This design was run with a modified .lib file in place of the original IHP SG13G2 PDK's. Gate delays, capacitances and power were changed (see the excerpt below), so these are not the results of the original IHP SG13G2. The PDK's .lef, .gds and wire RC files are unchanged.

### src/rtl/half_nn_pkg.sv
// half_nn_pkg: shared types and constants for the half-precision layer sequencer
package half_nn_pkg;
    typedef enum logic [2:0] {IDLE, LOAD, STREAM, WAIT, DONE} seq_state_t;
    localparam logic [15:0] HALF_ZERO     = 16'h0000;
    localparam logic [15:0] HALF_SIGN_BIT = 16'h8000;
    function automatic int chunks_of(input int length, input int mults);
        return length / mults;
    endfunction
    function automatic int addr_w(input int n);
        return (n > 1) ? $clog2(n) : 1;
    endfunction
endpackage

### src/rtl/half_seq_addr_gen.sv
// half_seq_addr_gen: wrapping chunk counter (up or down) with terminal-count flag
module half_seq_addr_gen
    import half_nn_pkg::*;
#(
    parameter int COUNT = 5,
    parameter bit DOWN  = 1'b0,
    parameter int AW    = 3
) (
    input  logic          clk,
    input  logic          rstn,
    input  logic          i_en,
    output logic [AW-1:0] o_cnt,
    output logic          o_tc
);
    localparam logic [AW-1:0] FIRST = DOWN ? AW'(COUNT - 1) : '0;
    localparam logic [AW-1:0] LAST  = DOWN ? '0 : AW'(COUNT - 1);
    logic [AW-1:0] r_cnt;
    // step once per enabled cycle and snap back to the first index after the last one
    always_ff @(posedge clk) begin
        if (!rstn)
            r_cnt <= FIRST;
        else if (i_en)
            r_cnt <= o_tc ? FIRST : (DOWN ? r_cnt - AW'(1) : r_cnt + AW'(1));
    end
    assign o_cnt = r_cnt;
    assign o_tc  = r_cnt == LAST;
endmodule

### src/rtl/half_layer_sequencer.sv
// half_layer_sequencer: drives the shared dot-product datapath through one dense layer; optional ReLU via HALF_LAYER_SEQ_RELU_EN
module half_layer_sequencer
    import half_nn_pkg::*;
#(
    parameter int BITS    = 16,
    parameter int LENGTH  = 10,
    parameter int MULTS   = 2,
    parameter int NEURONS = 4,
    localparam int CHUNKS = chunks_of(LENGTH, MULTS),
    localparam int WAW    = addr_w(NEURONS * CHUNKS),
    localparam int XAW    = addr_w(CHUNKS),
    localparam int NW     = addr_w(NEURONS),
    localparam int DW     = BITS * MULTS
) (
    input  logic           clk,
    input  logic           rstn,
    input  logic           start,
    output logic           busy,
    output logic           done,
    output logic           w_rd,
    output logic [WAW-1:0] w_addr,
    input  logic [DW-1:0]  w_data,
    output logic           x_rd,
    output logic [XAW-1:0] x_addr,
    input  logic [DW-1:0]  x_data,
    output logic           dp_load_a,
    output logic [DW-1:0]  dp_vector_a_in,
    output logic           dp_in_valid,
    output logic [DW-1:0]  dp_vector_b,
    input  logic           dp_out_valid,
    input  logic [BITS-1:0] dp_c,
    output logic           y_valid,
    output logic [NW-1:0]  y_index,
    output logic [BITS-1:0] y_data,
    output logic           err
);
    seq_state_t     r_state, w_next;
    logic [NW-1:0]  r_neuron;
    logic           r_load_a, r_in_valid, r_y_valid, r_done, r_err;
    logic [NW-1:0]  r_y_index;
    logic [BITS-1:0] r_y_data, w_y_next;
    logic [XAW-1:0] w_ld_cnt, w_st_cnt;
    logic           w_ld_tc, w_st_tc, w_last, w_take;

    half_seq_addr_gen #(.COUNT(CHUNKS), .DOWN(1'b1), .AW(XAW)) u_ld_gen (
        .clk(clk), .rstn(rstn), .i_en(r_state == LOAD), .o_cnt(w_ld_cnt), .o_tc(w_ld_tc)
    );
    half_seq_addr_gen #(.COUNT(CHUNKS), .DOWN(1'b0), .AW(XAW)) u_st_gen (
        .clk(clk), .rstn(rstn), .i_en(r_state == STREAM), .o_cnt(w_st_cnt), .o_tc(w_st_tc)
    );

    assign w_last = r_neuron == NW'(NEURONS - 1);
    assign w_take = (r_state == WAIT) && dp_out_valid;

    // next-state: load weights, stream inputs, wait for the result, repeat per neuron
    always_comb begin
        w_next = r_state;
        case (r_state)
            IDLE:    w_next = start ? LOAD : IDLE;
            LOAD:    w_next = w_ld_tc ? STREAM : LOAD;
            STREAM:  w_next = w_st_tc ? WAIT : STREAM;
            WAIT:    w_next = dp_out_valid ? (w_last ? DONE : LOAD) : WAIT;
            DONE:    w_next = IDLE;
            default: w_next = IDLE;
        endcase
    end

    // state register
    always_ff @(posedge clk) begin
        if (!rstn)
            r_state <= IDLE;
        else
            r_state <= w_next;
    end

    // neuron index: cleared on an accepted start, advanced when a non-final result arrives
    always_ff @(posedge clk) begin
        if (!rstn)
            r_neuron <= '0;
        else if (r_state == IDLE && start)
            r_neuron <= '0;
        else if (w_take && !w_last)
            r_neuron <= r_neuron + NW'(1);
    end

`ifdef HALF_LAYER_SEQ_RELU_EN
    assign w_y_next = dp_c[BITS-1] ? BITS'(HALF_ZERO) : dp_c;
`else
    assign w_y_next = dp_c;
`endif

    // read-latency alignment, result capture, done pulse and sticky protocol error
    always_ff @(posedge clk) begin
        if (!rstn) begin
            r_load_a   <= 1'b0;
            r_in_valid <= 1'b0;
            r_y_valid  <= 1'b0;
            r_y_index  <= '0;
            r_y_data   <= '0;
            r_done     <= 1'b0;
            r_err      <= 1'b0;
        end else begin
            r_load_a   <= w_rd;
            r_in_valid <= x_rd;
            r_y_valid  <= w_take;
            if (w_take) begin
                r_y_index <= r_neuron;
                r_y_data  <= w_y_next;
            end
            r_done <= r_state == DONE;
            r_err  <= r_err | (dp_out_valid && r_state != WAIT);
        end
    end

    assign busy           = r_state != IDLE;
    assign done           = r_done;
    assign w_rd           = r_state == LOAD;
    assign w_addr         = w_rd ? WAW'(r_neuron) * WAW'(CHUNKS) + WAW'(w_ld_cnt) : '0;
    assign x_rd           = r_state == STREAM;
    assign x_addr         = x_rd ? w_st_cnt : '0;
    assign dp_load_a      = r_load_a;
    assign dp_vector_a_in = r_load_a ? w_data : '0;
    assign dp_in_valid    = r_in_valid;
    assign dp_vector_b    = r_in_valid ? x_data : '0;
    assign y_valid        = r_y_valid;
    assign y_index        = r_y_index;
    assign y_data         = r_y_data;
    assign err            = r_err;
endmodule
### config.mk
export PLATFORM = ihp-sg13g2
export DESIGN_NAME = half_layer_sequencer
export DESIGN_NICKNAME = d
export VERILOG_FILES = /design/src/rtl/half_nn_pkg.sv /design/src/rtl/half_seq_addr_gen.sv /design/src/rtl/half_layer_sequencer.sv
export SDC_FILE = /design/constraint.sdc
export NUM_CORES = 1
export LEC_CHECK = 0
export ABC_CLOCK_PERIOD_IN_PS = 1360
export BUFFER_PORTS_ARGS = -buffer_cell sg13g2_buf_2
export CORE_UTILIZATION = 42
export CTS_CLUSTER_SIZE = 8
export DETAILED_ROUTE_END_ITERATION = 8
export LIB_FILES = /design/modified/sg13g2_stdcell_typ_1p20V_25C.lib
export PLACE_DENSITY_LB_ADDON = 0.15
export SYNTH_ARGS = -nofsm -noshare
export SYNTH_HDL_FRONTEND = slang
export SYNTH_SLANG_ARGS = --single-unit
export TNS_END_PERCENT = 20
### constraint.sdc
create_clock -name clk -period 1.36 [get_ports clk]
set_input_delay 0.272 -clock clk [delete_from_list [all_inputs] [get_ports clk]]
set_output_delay 0.272 -clock clk [all_outputs]
set_load 0.05 [all_outputs]
### ihp-sg13g2_excerpts/config.mk
# Excerpt of ihp-sg13g2/config.mk
# The design's config.mk overrides what is set with ?=.
export DONT_USE_CELLS += \
sg13g2_lgcp_1 \
sg13g2_sighold \
sg13g2_slgcp_1 \
sg13g2_dfrbp_2
export IO_PLACER_V ?= Metal2
export IO_PLACER_H ?= Metal3
export MIN_ROUTING_LAYER    ?= Metal2
export MAX_ROUTING_LAYER    ?= Metal5
### ihp-sg13g2_excerpts/tech.lef
# Excerpt of ihp-sg13g2/lef/sg13g2_tech.lef
LAYER Metal1
  TYPE ROUTING ;
  DIRECTION HORIZONTAL ;
  PITCH 0.42 ;
  WIDTH 0.16 ;
END Metal1
LAYER Metal2
  TYPE ROUTING ;
  DIRECTION VERTICAL ;
  PITCH 0.48 ;
  WIDTH 0.20 ;
END Metal2
LAYER Metal3
  TYPE ROUTING ;
  DIRECTION HORIZONTAL ;
  PITCH 0.42 ;
  WIDTH 0.20 ;
END Metal3
LAYER Metal4
  TYPE ROUTING ;
  DIRECTION VERTICAL ;
  PITCH 0.48 ;
  WIDTH 0.20 ;
END Metal4
LAYER Metal5
  TYPE ROUTING ;
  DIRECTION HORIZONTAL ;
  PITCH 0.42 ;
  WIDTH 0.20 ;
END Metal5
# Excerpt of ihp-sg13g2/lef/sg13g2_stdcell.lef
SITE CoreSite
  CLASS CORE ;
  SIZE 0.48 BY 3.78 ;
END CoreSite
### ihp-sg13g2_excerpts/setRC.tcl
# Excerpt of ihp-sg13g2/setRC.tcl
# kohm/um and pF/um, for estimates until the routed wires are extracted.
set_layer_rc -layer Metal2 -resistance 2.53519E-03 -capacitance 1.69121E-04
set_layer_rc -layer Metal3 -resistance 1.54329E-03 -capacitance 1.82832E-04
set_layer_rc -layer Metal4 -resistance 6.31424E-04 -capacitance 1.66454E-04
set_layer_rc -layer Metal5 -resistance 6.84051E-04 -capacitance 8.57431E-05
set_wire_rc -signal -resistance 2.07259E-03 -capacitance 1.73072E-04
set_wire_rc -clock -resistance 2.48603E-03 -capacitance 1.44812E-04
### ihp-sg13g2_excerpts/modified/cells.lib
/* modified .lib (not the original values) */
/* Excerpt of the modified library that the flow read. It holds, for a selection of cell families,
   the type with the most total area after synthesis (run 1). It also covers part of the worst setup
   path after synthesis (run 1). Delay tables are given for some arcs of that path, cut to the rows
   and columns near its slews and loads. Further tables are examples, with their first few index
   points only. Everything else is left out. */
/* /design/modified/sg13g2_stdcell_typ_1p20V_25C.lib (modified) */
library (sg13g2_stdcell_typ_1p20V_25C) {
  delay_model : table_lookup;
  capacitive_load_unit (1,pf);
  leakage_power_unit : "1pW";
  time_unit : "1ns";
  voltage_unit : "1V";
  input_threshold_pct_fall : 50;
  input_threshold_pct_rise : 50;
  nom_voltage : 1.2;
  output_threshold_pct_fall : 50;
  output_threshold_pct_rise : 50;
  slew_lower_threshold_pct_fall : 20;
  slew_lower_threshold_pct_rise : 20;
  slew_upper_threshold_pct_fall : 80;
  slew_upper_threshold_pct_rise : 80;
  power_lut_template (POWER_7x7ds1) {
    variable_1 : input_transition_time;
    variable_2 : total_output_net_capacitance;
  }
  lu_table_template (TIMING_DELAY_7x7ds1) {
    variable_1 : input_net_transition;
    variable_2 : total_output_net_capacitance;
  }
  power_lut_template (passive_POWER_7x1ds1) {
    variable_1 : input_transition_time;
  }
  cell (sg13g2_a21oi_1) {
    area : 9.072;
    cell_leakage_power : 218.651;
    pin (Y) {
      direction : "output";
      function : "!((A1*A2)+B1)";
      max_capacitance : 0.3;
      timing () {
        related_pin : "A1";
        timing_sense : negative_unate;
        timing_type : combinational;
        cell_rise (TIMING_DELAY_7x7ds1) {
          index_1 ("0.0186, 0.0966, 0.174");
          index_2 ("0.001, 0.0234");
          values ( \
            "0.0445647, 0.169768", \
            "0.0690154, 0.200604", \
            "0.0823998, 0.226529" \
          );
        }
      }
      internal_power () {
        related_pin : "B1";
        rise_power (POWER_7x7ds1) {
          index_1 ("0.0186, 0.0966");
          index_2 ("0.001, 0.0234");
          values ( \
            "0.00182997, 0.00219508", \
            "0.00178146, 0.00199201" \
          );
        }
      }
    }
    pin (A1) {
      direction : "input";
      capacitance : 0.00289336;
    }
    pin (A2) {
      direction : "input";
      capacitance : 0.00292751;
    }
    pin (B1) {
      direction : "input";
      capacitance : 0.00276316;
    }
  }
  cell (sg13g2_and2_1) {
    area : 9.072;
    cell_leakage_power : 251.826;
    pin (X) {
      direction : "output";
      function : "(A*B)";
      max_capacitance : 0.3;
      timing () {
        related_pin : "A";
        timing_sense : positive_unate;
        timing_type : combinational;
        cell_rise (TIMING_DELAY_7x7ds1) {
          index_1 ("0.0186, 0.0966");
          index_2 ("0.001, 0.0234");
          values ( \
            "0.078231, 0.159397", \
            "0.116215, 0.198529" \
          );
        }
      }
      internal_power () {
        related_pin : "B";
        rise_power (POWER_7x7ds1) {
          index_1 ("0.0186, 0.0966");
          index_2 ("0.001, 0.0234");
          values ( \
            "0.00937661, 0.00985955", \
            "0.00908078, 0.0095131" \
          );
        }
      }
    }
    pin (A) {
      direction : "input";
      capacitance : 0.0031782;
    }
    pin (B) {
      direction : "input";
      capacitance : 0.00317015;
    }
  }
  cell (sg13g2_buf_1) {
    area : 7.2576;
    cell_leakage_power : 222.84;
    pin (X) {
      direction : "output";
      function : "A";
      max_capacitance : 0.3;
      timing () {
        related_pin : "A";
        timing_sense : positive_unate;
        timing_type : combinational;
        cell_rise (TIMING_DELAY_7x7ds1) {
          index_1 ("0.0186, 0.0966");
          index_2 ("0.001, 0.0234, 0.039");
          values ( \
            "0.0710723, 0.1649, 0.227214", \
            "0.118653, 0.213396, 0.275811" \
          );
        }
      }
    }
    pin (A) {
      direction : "input";
      capacitance : 0.00289714;
    }
  }
  cell (sg13g2_dfrbpq_1) {
    area : 48.9888;
    cell_leakage_power : 581.988;
    pin (Q) {
      direction : "output";
      function : "IQ";
      max_capacitance : 0.3;
      timing () {
        related_pin : "CLK";
        timing_sense : non_unate;
        timing_type : rising_edge;
        cell_fall (TIMING_DELAY_7x7ds1) {
          index_1 ("0.0186, 0.0966");
          index_2 ("0.0234, 0.039");
          values ( \
            "0.246759, 0.287603", \
            "0.291287, 0.332292" \
          );
        }
      }
    }
    pin (CLK) {
      direction : "input";
      capacitance : 0.00335131;
      internal_power () {
        rise_power (passive_POWER_7x1ds1) {
          index_1 ("0.0186, 0.0966, 0.174");
          values ( \
            "0.0117096, 0.0113001, 0.0113281" \
          );
        }
      }
    }
    pin (D) {
      direction : "input";
      capacitance : 0.00171774;
    }
    pin (RESET_B) {
      direction : "input";
      capacitance : 0.00615486;
    }
    ff (IQ,IQN) {
      clear : "RESET_B'";
      clocked_on : "CLK";
      next_state : "D";
    }
  }
  cell (sg13g2_inv_1) {
    area : 5.4432;
    cell_leakage_power : 93.8748;
    pin (Y) {
      direction : "output";
      function : "!(A)";
      max_capacitance : 0.3;
      timing () {
        related_pin : "A";
        timing_sense : negative_unate;
        timing_type : combinational;
        cell_rise (TIMING_DELAY_7x7ds1) {
          index_1 ("0.0186, 0.0966");
          index_2 ("0.001, 0.0234, 0.039");
          values ( \
            "0.0322866, 0.133288, 0.201175", \
            "0.0625384, 0.199985, 0.270577" \
          );
        }
      }
    }
    pin (A) {
      direction : "input";
      capacitance : 0.00361299;
    }
  }
  cell (sg13g2_mux2_1) {
    area : 18.144;
    cell_leakage_power : 290.68;
    pin (X) {
      direction : "output";
      function : "(!S*A0)+(S*A1)";
      max_capacitance : 0.3;
      timing () {
        related_pin : "A0";
        timing_sense : positive_unate;
        timing_type : combinational;
        cell_rise (TIMING_DELAY_7x7ds1) {
          index_1 ("0.0186, 0.0966, 0.174");
          index_2 ("0.001, 0.0234, 0.039");
          values ( \
            "0.118977, 0.225328, 0.292176", \
            "0.172459, 0.279311, 0.346305", \
            "0.208853, 0.31705, 0.384259" \
          );
        }
      }
    }
    pin (A0) {
      direction : "input";
      capacitance : 0.0035313;
    }
    pin (A1) {
      direction : "input";
      capacitance : 0.00366345;
    }
    pin (S) {
      direction : "input";
      capacitance : 0.00641389;
    }
  }
  cell (sg13g2_nand2_2) {
    area : 10.8864;
    pin (Y) {
      direction : "output";
      function : "!(A*B)";
      max_capacitance : 0.6;
      timing () {
        related_pin : "B";
        timing_sense : negative_unate;
        timing_type : combinational;
        cell_fall (TIMING_DELAY_7x7ds1) {
          index_1 ("0.0966, 0.174");
          index_2 ("0.001, 0.0468");
          values ( \
            "0.0923424, 0.273946", \
            "0.113869, 0.324742" \
          );
        }
      }
    }
    pin (A) {
      direction : "input";
      capacitance : 0.0055357;
    }
    pin (B) {
      direction : "input";
      capacitance : 0.005656;
    }
  }
  cell (sg13g2_nand2b_1) {
    area : 9.072;
    cell_leakage_power : 162.059;
    pin (Y) {
      direction : "output";
      function : "!(!A_N*B)";
      max_capacitance : 0.3;
    }
    pin (A_N) {
      direction : "input";
      capacitance : 0.00221976;
    }
    pin (B) {
      direction : "input";
      capacitance : 0.00299512;
    }
  }
  cell (sg13g2_nor2_1) {
    area : 7.2576;
    cell_leakage_power : 111.947;
    pin (Y) {
      direction : "output";
      function : "!(A+B)";
      max_capacitance : 0.3;
      timing () {
        related_pin : "A";
        timing_sense : negative_unate;
        timing_type : combinational;
        cell_rise (TIMING_DELAY_7x7ds1) {
          index_1 ("0.0186, 0.0966");
          index_2 ("0.001, 0.0234, 0.039");
          values ( \
            "0.0444648, 0.183292, 0.278458", \
            "0.0695472, 0.216282, 0.311768" \
          );
        }
      }
    }
    pin (A) {
      direction : "input";
      capacitance : 0.00395288;
    }
    pin (B) {
      direction : "input";
      capacitance : 0.00379478;
    }
  }
  cell (sg13g2_nor4_1) {
    area : 10.8864;
    pin (Y) {
      direction : "output";
      function : "!(A+B+C+D)";
      max_capacitance : 0.3;
      timing () {
        related_pin : "B";
        timing_sense : negative_unate;
        timing_type : combinational;
        cell_rise (TIMING_DELAY_7x7ds1) {
          index_1 ("0.174, 0.3294");
          index_2 ("0.0234, 0.039, 0.0648");
          values ( \
            "0.450618, 0.645897, 0.967744", \
            "0.493119, 0.68933, 1.01149" \
          );
        }
      }
    }
    pin (A) {
      direction : "input";
      capacitance : 0.00388277;
    }
    pin (B) {
      direction : "input";
      capacitance : 0.0039039;
    }
    pin (C) {
      direction : "input";
      capacitance : 0.00386403;
    }
    pin (D) {
      direction : "input";
      capacitance : 0.00368237;
    }
  }
  cell (sg13g2_o21ai_1) {
    area : 9.072;
    cell_leakage_power : 146.902;
    pin (Y) {
      direction : "output";
      function : "!((A1+A2)*B1)";
      max_capacitance : 0.3;
      timing () {
        related_pin : "A1";
        timing_sense : negative_unate;
        timing_type : combinational;
        cell_rise (TIMING_DELAY_7x7ds1) {
          index_1 ("0.0186, 0.0966");
          index_2 ("0.001, 0.0234");
          values ( \
            "0.0882308, 0.295188", \
            "0.12586, 0.337962" \
          );
        }
      }
    }
    pin (A1) {
      direction : "input";
      capacitance : 0.00323669;
    }
    pin (A2) {
      direction : "input";
      capacitance : 0.00320698;
    }
    pin (B1) {
      direction : "input";
      capacitance : 0.00308124;
    }
  }
  cell (sg13g2_tiehi) {
    area : 7.2576;
    cell_leakage_power : 114.39;
    pin (L_HI) {
      direction : "output";
      function : "1";
    }
  }
  cell (sg13g2_xnor2_1) {
    area : 14.5152;
    cell_leakage_power : 196.715;
    pin (Y) {
      direction : "output";
      function : "!(A^B)";
      max_capacitance : 0.3;
      timing () {
        related_pin : "A";
        timing_sense : non_unate;
        timing_type : combinational;
        cell_rise (TIMING_DELAY_7x7ds1) {
          index_1 ("0.0186, 0.0966");
          index_2 ("0.001, 0.0234, 0.039");
          values ( \
            "0.0761545, 0.260981, 0.386886", \
            "0.114713, 0.306016, 0.432431" \
          );
        }
      }
    }
    pin (A) {
      direction : "input";
      capacitance : 0.00612775;
    }
    pin (B) {
      direction : "input";
      capacitance : 0.00554626;
    }
  }
}
# results with the modified .lib
Cells and area after synthesis (run 1), for the excerpt's cell types
Cells by type
  dfrbpq_1: count 34, total area 1665.6 sq um
  and2_1: count 66, total area 598.8 sq um
  a21oi_1: count 27, total area 244.9 sq um
  nand2b_1: count 19, total area 172.4 sq um
  nor2_1: count 14, total area 101.6 sq um
  buf_1: count 9, total area 65.3 sq um
  xnor2_1: count 4, total area 58.1 sq um
  o21ai_1: count 6, total area 54.4 sq um
  inv_1: count 9, total area 49.0 sq um
  nor4_1: count 3, total area 32.7 sq um
  mux2_1: count 1, total area 18.1 sq um
  nand2_2: count 1, total area 10.9 sq um
  tiehi: count 1, total area 7.3 sq um
  other types (16): count 55, total area 537.0 sq um
  total: count 249, total area 3616.1 sq um

Cell delays on the worst setup path before layout (run 1)
Ideal clock, no wire load.
Launch
  path type: reg-to-output
  clock arrival at the launching flip-flop: 0.0000 ns
Arcs
  dfrbpq_1: timing arc CLK to Q, transitions rise to fall, input slew 0.0000 ns, load capacitance 0.0241 pF, cell delay 0.2379 ns
  nor2_1: timing arc A to Y, transitions fall to rise, input slew 0.0952 ns, load capacitance 0.0089 pF, cell delay 0.1211 ns
  nand2_2: timing arc B to Y, transitions rise to fall, input slew 0.1068 ns, load capacitance 0.0392 pF, cell delay 0.2498 ns
  nor4_1: timing arc B to Y, transitions fall to rise, input slew 0.2092 ns, load capacitance 0.0500 pF, cell delay 0.7930 ns
End of the path
  arrival time: 1.4017 ns
  data required time: 1.0880 ns
  slack: -0.3137 ns

# results with the modified .lib
==> summary.md, run 1 <==
| Metric | Value |
|---|---|
| DIE HEIGHT | 128 um |
| Violated checks | setup timing |
| Area share of the largest cell type after synthesis | 46.1% |
| Syn Area/Cell | 14.5 um^2 |
| XOR/XNOR share of the synthesized area | under 10% |
| Via density | 5.53 |
| Number of tapcells | 0 |
| Via count | 2854 |
| Bufs and invs on worst path | 1 |
| R2R depth | 8 |
| Clock sink count | 34 |
| Antenna violations before repair | 0 |
| HP Start | dp_c[6] |
| Reg-to-Reg End | y_data[8] |
| Hold Path Depth | 3 |
| Top post-synthesis cells by area | dfrbpq_1 46%, and2_1 17%, a21oi_1 6.8%, nand2b_1 4.8%, nand2_1 4.6% |
| Period Utilization, post-route | 125% |
| Setup violators final | 92 |
| N_diodes | 0 |
| Unrepaired setup endpoints after global routing | true |
| R2R Path Start | r_state[2] |
| Gr ovfl total | 0 |
| P&R area growth vs syn | 100% |
| # Max-Cap Violations | 0 |
| Placer Congestion | 0.509 |
| CTS max path bufs | 2 |
| Hold EP | y_data[6] |
| Highest Clock Rate | 590 MHz |
| CTS clock-pin slew for the worst setup and hold paths | 0.07 ns |
| HPWL Detailed | about 10 mm |
| Share of cells above drive strength 1 | 51.4% |
| Fin util | 86.6% |
| Die area | 0.0163 mm^2 |
| WP data required | 1.09 ns |
| Final Critical Period | 1.69 ns |
| CP delay by family, top | flip-flops |
| Core ar. | 0.00836 mm^2 |
| Rows | 24 |
| Largest net degree at the start of global routing | 9 |
| TritonCTS clock tree | built |
| Mapped Cells | 249 |
| Metal2 WL | 8.07 mm |
| Final Hold Fails | 0 |
| Number of buffers created by CTS | 9 |
| Slowest cell on crit path | dfrbpq_1 |
| First-pass GRT wire length | 20.2 mm |
| DR WL Metal4 | 1.14 mm |
| IO Pins | 182 |
| Most common cell in the netlist | and2_1 |
| Synth warn | 1 |
| Chip width | 128 um |
| VDD IR-drop max | 2830 uV |
| Critical path class | reg2out |
| Pwr Density | 389 mW/mm^2 |
| Main synth FF type | dfrbpq_1 |
| CP startpoint kind | flip-flop |
| Post-synth top cells | 66 x and2_1, 34 x dfrbpq_1, 27 x a21oi_1 |
| Setup TNS | -11.45 ns |
| H-tree levels | 3 |
| Fin Clk Skew | 0.00847 ns |
| Routed Metal3 length | 7.11 mm |
| Vias in the first global route | 2610 |
| LEAKAGE | about 0.32 uW |
| Max-slew violations | 0 |
| Distinct cells, synth | 29 |
| Final worst slack | -0.334 ns |
| Dpl cell area | 0.00573 mm^2 |
| Fillcell total | 246 |
| Simple-gate share of the synthesized area | approximately 36% |
| Final #Nets | 596 |
| Slowest cell delay on critical path | 0.32 ns |
| Post-Syn Area | roughly 0.0036 mm^2 |
| Design Area, Final | a little over 0.007 mm^2 |
| Mux cell area share after synthesis | less than 1% |
| DRT Wirelength | 16.4 mm |
| Initial core utilization | 43.3% |
| Drt drc | 0 |
| Skew-Pair Late Insertion Delay | 0.37 ns |
| Rel. slew slack | between 80% and 90% |
| Flop-to-flop setup slack | -0.20 ns |
| Slew @ Worst Pin | 0.317 ns |
| Total power | 2820 uW |
| Initial DRC count | 351 |
| Status | complete, but fails checks |
| Max-fanout violation count | 0 |
| Root buf cell | buf_4 |
| Worst Hold Class | in2reg |
| DR pass1 iterations | 4 |
| Sequential area share after synthesis | between 40% and 50% |
| CP cell instances | a21oi_1 > o21ai_1 > xor2_1 > nor2_2 > buf_8 |
| WL/cell | approximately 32 um |
| Yosys top cell by area | dfrbpq_1 |
| Largest family of logic cells by synthesized area | simple AND/OR/NAND/NOR gates |
| Critical path arrival | 1.42 ns |
| DRT antenna net count | 0 |
| Worst Path Max Fanout | 6 |
| Input/output buffers | 181 |
| Element type at the critical path end | output pin |
| Synthesized flop and latch total | 34 |
| Global-route usage over all layers | 11.5% |
| Compound-Gate Fraction of Synth Area | 9.98% |
[per-layer routing]
metal / global-route usage [%] / share of wire [%] / vias up
Metal5: 0 / 0.21 / -
Metal4: 1.11 / 7.0 / 2
Metal3: 18.3 / 43 / 162
Metal2: 28.0 / 49 / 1363
Metal1: - / - / 1327
[report_power, final]
group / switching [uW] / internal, uW
Clock: 297 / 346
Combinational: 328 / 368
Sequential: 26.0 / 1450
[per-stage QoR]
stage          hold WS (ns)  worst slack (ns)  std cells
2_1_floorplan         0.365            -0.177        282
3_3_place_gp          0.348            0.0674        483
3_5_place_dp          0.352            0.0106        483
4_1_cts               0.122            -0.311        508
5_1_grt              0.0937            -0.465        516
6_report              0.124            -0.334        516
[worst register-to-register path: cells and delay by family, from the launching register on]
family          cells  stage delay (ns)
simple gates        3             0.48
compound gates      1             0.09
buf+inv             4             0.59
flops               1             0.26
[area by class of cell]
type	instances	area (um^2)	share of cell area (%)
inverter	10	70.8	0.977
multi-input combinational	190	1870	25.8
clock inverter	6	32.7	0.451
sequential	34	1680	23.2
tie	34	247	3.41
clock buffer	9	131	1.80
timing repair buffer	233	3220	44.4
[layout by cell type (no fill, tap or decap), types with 3 or more instances in the layout]
cell        n
buf_2     112
and2_1     43
dfrbpq_1   26
nor2_1      9
buf_1      30
a21oi_1    26
nor2_2      5
inv_1      13
nor3_2      4
dfrbpq_2    8
a21o_1      4
nand3_1     4
buf_8      66
nand2b_1   18
nand2_1    19
tiehi      34
nand2_2     5
and3_1      3
buf_4      32
o21ai_1     6
and2_2     23
xnor2_1     4
[flip-flops by register name, summed over array words and instances, names as in the netlist]
| name | flops |
|---|---|
| r_state | 3 |
| y_data | 16 |
| r_neuron | 2 |
| u_ld_gen.o_cnt | 3 |
| y_index | 2 |
| done | 1 |
| u_st_gen.o_cnt | 3 |
| y_valid | 1 |
| dp_load_a | 1 |
| dp_in_valid | 1 |
| err | 1 |
[worst max-delay path by stage]
| stage | from | endpoint | slack (ns) | depth (start not counted) |
|---|---|---|---|---|
| final | u_ld_gen.o_cnt[0] | w_addr[2] | -0.33 | 5 |
| after global routing | r_neuron[1] | w_addr[2] | -0.47 | 5 |
| after CTS | r_neuron[1] | w_addr[2] | -0.31 | 5 |
| after detailed placement | r_state[1] | y_data[12] | 0.01 | 6 |
| after global placement | u_ld_gen.o_cnt[1] | w_addr[3] | 0.07 | 4 |
| after floorplan | r_state[1] | u_st_gen.o_cnt[2] | -0.18 | 4 |
[cell families after synthesis]
kind of cell | after synthesis
compound gates | 38
xor+xnor | 5
buf+inv | 24
flops | 34
mux | 1
other cells | 1
simple gates | 146
[timing repair]
action / CTS / global route
hold buffers: 0 / 0
endpoints found under the hold margin: 0 / 0
resized for setup: 147 / 57
endpoints found under the setup margin: 74 / 94
setup buffers: 10 / 13
pin swaps: 15 / 11
(Power assumes the default switching activity.)
==> inputs of run 2 (changes only) <==
--- a/config.mk
+++ b/config.mk
@@ -11,7 +11,9 @@
 export CTS_CLUSTER_SIZE = 8
 export DETAILED_ROUTE_END_ITERATION = 8
 export LIB_FILES = /design/modified/sg13g2_stdcell_typ_1p20V_25C.lib
+export MAX_ROUTING_LAYER = Metal4
 export PLACE_DENSITY_LB_ADDON = 0.15
+export SLEW_MARGIN = 20
 export SYNTH_ARGS = -nofsm -noshare
 export SYNTH_HDL_FRONTEND = slang
 export SYNTH_SLANG_ARGS = --single-unit
# results with the modified .lib
==> run 2 against run 1 <==
Compared with the run above: the flow still finishes with violations (setup timing); fmax up 0.88%; setup slack improved by 0.015 ns; sequential power hardly changed; critical path depth unchanged; sequential share of layout area about the same; die area unchanged; first-iteration DRC count down 11%; via count is 1.3% lower; routed wire length decreased by 0.97%; core utilization down 0.15 points; clock skew shrank 0.0013 ns.
==> summary.md, run 2 (synthesis results as in run 1) <==
| Metric | Value |
|---|---|
| Initial core utilization | 43.3% (unchanged) |
| Slew @ Worst Pin | 0.326 ns (+0.00887 ns) |
| DRT antenna net count | 0 (unchanged) |
| Internal | 2170 uW (about the same) |
| Worst Hold Class | in2reg |
| Final #Nets | 596 (unchanged) |
| Die area | 0.0163 mm^2 (unchanged) |
| Max reg flops | 16 (unchanged) |
| Unrepaired setup endpoints after global routing | true |
| Clock sink count | 34 (unchanged) |
| WP data required | 1.09 ns (about the same) |
| HPWL Detailed | 9.97 mm (unchanged) |
| H-tree levels | 3 (unchanged) |
| Rows | 24 (unchanged) |
| Fillcell total | 251 (+2.0%) |
| Root buf cell | buf_4 |
| Fin util | 86.5% (-0.15 points) |
| Skew-Pair Late Insertion Delay | 0.36 ns (about the same) |
| Max-fanout violation count | 0 (unchanged) |
| Drt drc | 0 (unchanged) |
| Final worst slack | -0.319 ns (+0.0148 ns) |
| Commonest non-fill, non-tap cell in the layout | buf_2 |
| Input/output buffers | 181 (unchanged) |
| DR pass1 iterations | 4 (unchanged) |
| Placer Congestion | 0.650 (+28%) |
| Violated checks | setup timing |
| Number of tapcells | 0 (unchanged) |
| Largest net degree at the start of global routing | 9 (unchanged) |
| DRT Wirelength | 16.2 mm (-0.97%) |
| Highest Clock Rate | 596 MHz (+0.88%) |
| Most frequent cells in the layout | 113 x buf_2, 65 x buf_8, 42 x and2_1 |
| CP startpoint kind | flip-flop |
| Critical path arrival | 1.41 ns (about the same) |
| Switching Share | 22.9% (-0.23 points) |
| Hold_buf cts | 0 (unchanged) |
| Vias in the first global route | 2634 (+0.92%) |
| Period Utilization, post-route | 123% (-1.1 points) |
| Clk pwr share | 22.7% (about the same) |
| TritonCTS clock tree | built |
| Dpl cell area | 0.00573 mm^2 (unchanged) |
| Core ar. | 0.00836 mm^2 (unchanged) |
| Share of cells above drive strength 1 | 51.6% (+0.19 points) |
| First-pass GRT wire length | 20.3 mm (+0.43%) |
| Max-slew violations | 0 (unchanged) |
| Global-route usage over all layers | 16.0% (+4.5 points) |
| WL/cell | 31.4 um (-0.97%) |
| IO Pins | 182 (unchanged) |
| Antenna violations before repair | 0 (unchanged) |
| Element type at the critical path end | output pin |
| Rel. slew slack | 87.0% (-0.35 points) |
| Worst Path Max Fanout | 6 (unchanged) |
| P&R area growth vs syn | 99.9% |
| Hold WS | 0.134 ns (+0.0104 ns) |
| Sw Pwr | 642 uW (-1.3%) |
| LEAKAGE | 0.325 uW (about the same) |
| Via density | 5.46 (-1.3%) |
| Initial DRC count | 314 (-11%) |
| Gate power share | 24.6% (about the same) |
| Fin Clk Skew | 0.00721 ns (-0.00126 ns) |
| Setup violators final | 91 (-1.1%) |
| Final Hold Fails | 0 (unchanged) |
| Pwr Density | 389 mW/mm^2 (-0.14%) |
| VDD IR-drop max | 3420 uV (+21%) |
| Status | complete, but fails checks |
| Via count | 2817 (-1.3%) |
| CTS clock-pin slew for the worst setup and hold paths | 0.07 ns (about the same) |
| CTS max path bufs | 2 (unchanged) |
| DIE HEIGHT | 128 um (unchanged) |
| N_diodes | 0 (unchanged) |
| Flop pwr share | 52.7% (+0.2 points) |
| Gr ovfl total | 0 (unchanged) |
| # Max-Cap Violations | 0 (unchanged) |
| Chip width | 128 um (unchanged) |
| Critical path class | reg2out |
| Number of buffers created by CTS | 9 (unchanged) |
| Final Critical Period | 1.68 ns (-0.0148 ns) |
| Design Area, Final | 0.00723 mm^2 (-0.18%) |
## run 2: path summary, 6_finish.rpt
kind	from	end	slack, ns	cells after the start
setup / recovery	u_ld_gen.o_cnt[0]	w_addr[2]	-0.32	5
hold reg to reg	y_data[2]	y_data[2]	0.38	2
hold / removal	dp_c[6]	y_data[6]	0.13	3
setup reg to reg	r_state[2]	y_data[8]	-0.19	8
## run 2: through the flow
step                power [uW]  TNS, ns  instances  worst slack (ns)
floorplan                 1750   -0.490        282            -0.177
global placement          1960        0        483            0.0674
detailed placement        1970        0        483            0.0106
CTS                       2730    -7.94        508            -0.311
global route              2900   -18.84        516            -0.464
finish                    2810   -11.42        516            -0.319
## run 2: routing by layer
metal / wire [um] / global-route usage (%) / up-vias
Metal5: 0 / - / -
Metal1: - / - / 1327
Metal2: 7740 / 27.9 / 1338
Metal4: 1260 / 1.17 / 0
Metal3: 7190 / 18.3 / 152
## run 2: repair_timing
| item | 4_1_cts | 5_1_grt |
|---|---|---|
| setup buffers | 10 | 13 |
| pin swaps | 15 | 12 |
| cloned | 0 | 0 |
| gates resized for setup | 147 | 56 |
| setup endpoints to repair | 74 | 94 |
## run 2: final cells by class
cell class	instances	area [um^2]	share of cell area (%)
tie cells	34	247	3.41
repair buffers	233	3200	44.3
flip-flops and latches	34	1680	23.2
inverters	10	70.8	0.979
clock buffers	9	131	1.81
multi-input cells	190	1870	25.8
clock inverters	6	32.7	0.452
## run 2: power by group through the flow
stage               sequential, uW  clock [uW]  combinational (uW)
global placement              1500           0                 463
floorplan                     1510           0                 242
detailed placement            1500           0                 469
CTS                           1480         634                 611
finish                        1480         639                 691
global route                  1480         696                 721
## run 2: worst max-delay path, cell delays in order, from the launching register on
cell,delay [ns]
dfrbpq_1,0.31
a21oi_1,0.07
o21ai_1,0.18
xor2_1,0.25
nor2_2,0.10
buf_8,0.15
==> inputs of run 3 (changes only) <==
--- a/config.mk
+++ b/config.mk
@@ -6,10 +6,10 @@
 export NUM_CORES = 1
 export LEC_CHECK = 0
 export ABC_CLOCK_PERIOD_IN_PS = 1360
-export BUFFER_PORTS_ARGS = -buffer_cell sg13g2_buf_2
-export CORE_UTILIZATION = 42
+export CORE_UTILIZATION = 50
 export CTS_CLUSTER_SIZE = 8
 export DETAILED_ROUTE_END_ITERATION = 8
+export DONT_BUFFER_PORTS = 1
 export LIB_FILES = /design/modified/sg13g2_stdcell_typ_1p20V_25C.lib
 export MAX_ROUTING_LAYER = Metal4
 export PLACE_DENSITY_LB_ADDON = 0.15
# results with the modified .lib
==> run 3 against run 2 <==
Compared with the run above: the run still ends with setup timing unresolved; register-to-register slack improved by 0.15 ns; die area fell by 12%; clock power fell by 3%; largest cell class is now multi-input combinational cells; core utilization fell by 17 points; final cell count fell by 35%; combinational power fell by 42%; design area fell by 33%; critical path type unchanged; sequential share of layout area rose by 11 points; sequential cell count did not move; critical path depth did not move; fmax rose by 4.2%.
==> summary.md, run 3 (synthesis results as in run 1) <==
| Metric | Value |
|---|---|
| Status | complete, but fails checks |
| Violated checks | setup timing |
| Die area | 0.0144 mm^2 (-12%) |
| HP Start | rstn |
| Metal2 WL | 4.82 mm (-38%) |
| Drt drc | 0 (unchanged) |
| Global-route usage over all layers | 11.4% (-4.7 points) |
| Core ar. | 0.00703 mm^2 (-16%) |
| Worst Hold Class | in2reg |
| H-tree levels | 3 (unchanged) |
| Dpl cell area | 0.00426 mm^2 (-26%) |
| Rows | 22 (-8.3%) |
| DRT Wirelength | 9.45 mm (-42%) |
| Slew @ Worst Pin | 0.308 ns (-0.0178 ns) |
| Placer Congestion | 0.695 (+6.8%) |
| DIE HEIGHT | 120 um (-6.1%) |
| Initial core utilization | 51.5% (+8.2 points) |
| Design Area, Final | 0.00488 mm^2 (-33%) |
| DR pass1 iterations | 4 (unchanged) |
| Antenna violations before repair | 0 (unchanged) |
| Clock sink count | 34 (unchanged) |
| Worst Setup SP | u_ld_gen.o_cnt[1] |
| Input/output buffers | 0 (-100%) |
| Vias in the first global route | 1744 (-34%) |
| Hold Path Depth | 1 (-2) |
| WP data required | 1.09 ns (about the same) |
| Largest net degree at the start of global routing | 9 (unchanged) |
| Highest Clock Rate | 621 MHz (+4.2%) |
| First-pass GRT wire length | 13.0 mm (-36%) |
| Initial DRC count | 70 (-78%) |
| Via density | 5.22 (-4.4%) |
| DRT antenna net count | 0 (unchanged) |
| P&R area growth vs syn | 34.9% |
| Final #Nets | 414 (-31%) |
| N_diodes | 0 (unchanged) |
| Element type at the critical path end | output pin |
| # Max-Cap Violations | 0 (unchanged) |
| LEAKAGE | 0.315 uW (-2.8%) |
| Number of tapcells | 0 (unchanged) |
| Number of buffers created by CTS | 9 (unchanged) |
| Share of cells above drive strength 1 | 36.5% (-15 points) |
| IO Pins | 182 (unchanged) |
| Switching Share | 21.8% (-1.0 points) |
| DR WL Metal4 | 8 um (-99%) |
| Max-fanout violation count | 0 (unchanged) |
| R2R Path Start | r_state[1] |
| Routed Metal3 length | 4.63 mm (-36%) |
| Skew-Pair Late Insertion Delay | 0.35 ns (about the same) |
| Flop-to-flop setup slack | -0.04 ns (+0.15 ns) |
| Critical path class | reg2out |
| CTS clock-pin slew for the worst setup and hold paths | 0.06 ns (about the same) |
| WL/cell | 28.3 um (-9.8%) |
| Internal | 1960 uW (-9.4%) |
| Sw Pwr | 548 uW (-15%) |
| R2R depth | 7 (-1) |
| Period Utilization, post-route | 118% (-5.0 points) |
| Commonest non-fill, non-tap cell in the layout | and2_2 |
| Flop pwr share | 59.3% (+6.6 points) |
| Gr ovfl total | 0 (unchanged) |
| Final Hold Fails | 0 (unchanged) |
| Most frequent cells in the layout | 52 x and2_2, 34 x tiehi, 25 x a21oi_1, 25 x dfrbpq_1, 21 x nand2_1 |
| Root buf cell | buf_4 |
| Setup violators final | 49 (-46%) |
| Max-slew violations | 0 (unchanged) |
| Hold WS | 0.0395 ns (-0.0948 ns) |
| Fin Clk Skew | 0.00458 ns (-0.00262 ns) |
| Clk pwr share | 24.7% (+2.0 points) |
| Pwr Density | 515 mW/mm^2 (+32%) |
| CP startpoint kind | flip-flop |
| Chip width | 120 um (-6.1%) |
| Gate power share | 16.0% (-8.6 points) |
| Final Critical Period | 1.61 ns (-0.0679 ns) |
| TritonCTS clock tree | built |
| Via count | 1743 (-38%) |
| Final worst slack | -0.251 ns (+0.0679 ns) |
| CTS max path bufs | 2 (unchanged) |
| Worst Path Max Fanout | 8 (+2) |
| VDD IR-drop max | 8500 uV (+150%) |
| HPWL Detailed | 7.87 mm (-21%) |
| Rel. slew slack | 87.7% (+0.71 points) |
| Max reg flops | 16 (unchanged) |
| Critical path arrival | 1.34 ns (-0.07 ns) |
| Unrepaired setup endpoints after global routing | true |
==> run 3: layout make-up <==
type / instances / area [um^2]
Clock buffer: 9 / 131
Clock inverter: 6 / 32.7
Fill cell: 343 / 2150
Inverter: 10 / 74.4
Multi-Input combinational cell: 190 / 1910
Sequential cell: 34 / 1680
Tie cell: 34 / 247
Timing Repair Buffer: 51 / 804
==> run 3: what timing repair did <==
action,CTS,global route
setup endpoints to repair,69,87
hold buffers,0,0
gates resized for setup,83,26
pin swaps,14,9
setup buffers,4,2
==> run 3: critical path, stage by stage, from the launching register on <==
cell      delay [ns]
dfrbpq_2        0.29
o21ai_1         0.11
o21ai_1         0.15
xor2_1          0.22
nor2_2          0.08
buf_8           0.14
==> run 3: path summary, 6_finish.rpt <==
check,to
hold reg to reg,u_st_gen.o_cnt[2]
setup / recovery,w_addr[2]
hold / removal,y_valid
setup reg to reg,y_data[8]
==> run 3: metrics by stage <==
step | power [uW] | worst slack, ns | std cells | utilization (%) | setup TNS (ns)
floorplan | 1750 | -0.177 | 282 | - | -0.490
global placement | 1840 | 0.0556 | 313 | 60.7 | 0
finish | 2510 | -0.251 | 334 | 69.4 | -2.74
global route | 2590 | -0.335 | 334 | 69.4 | -7.59
CTS | 2500 | -0.274 | 332 | 66.7 | -5.88
detailed placement | 1840 | 0.0206 | 313 | 60.7 | 0
==> run 3: power groups by stage <==
| stage | clock (uW) | sequential [uW] | combinational (uW) |
|---|---|---|---|
| floorplan | 0 | 1510 | 242 |
| global placement | 0 | 1510 | 329 |
| detailed placement | 0 | 1510 | 333 |
| CTS | 631 | 1490 | 381 |
| global route | 673 | 1490 | 426 |
| finish | 621 | 1490 | 403 |
==> run 3: routing by layer <==
layer	part of all wire [%]	track usage (%)
Metal5	0	-
Metal4	0.085	0
Metal3	49	13.1
Metal2	51	20.4
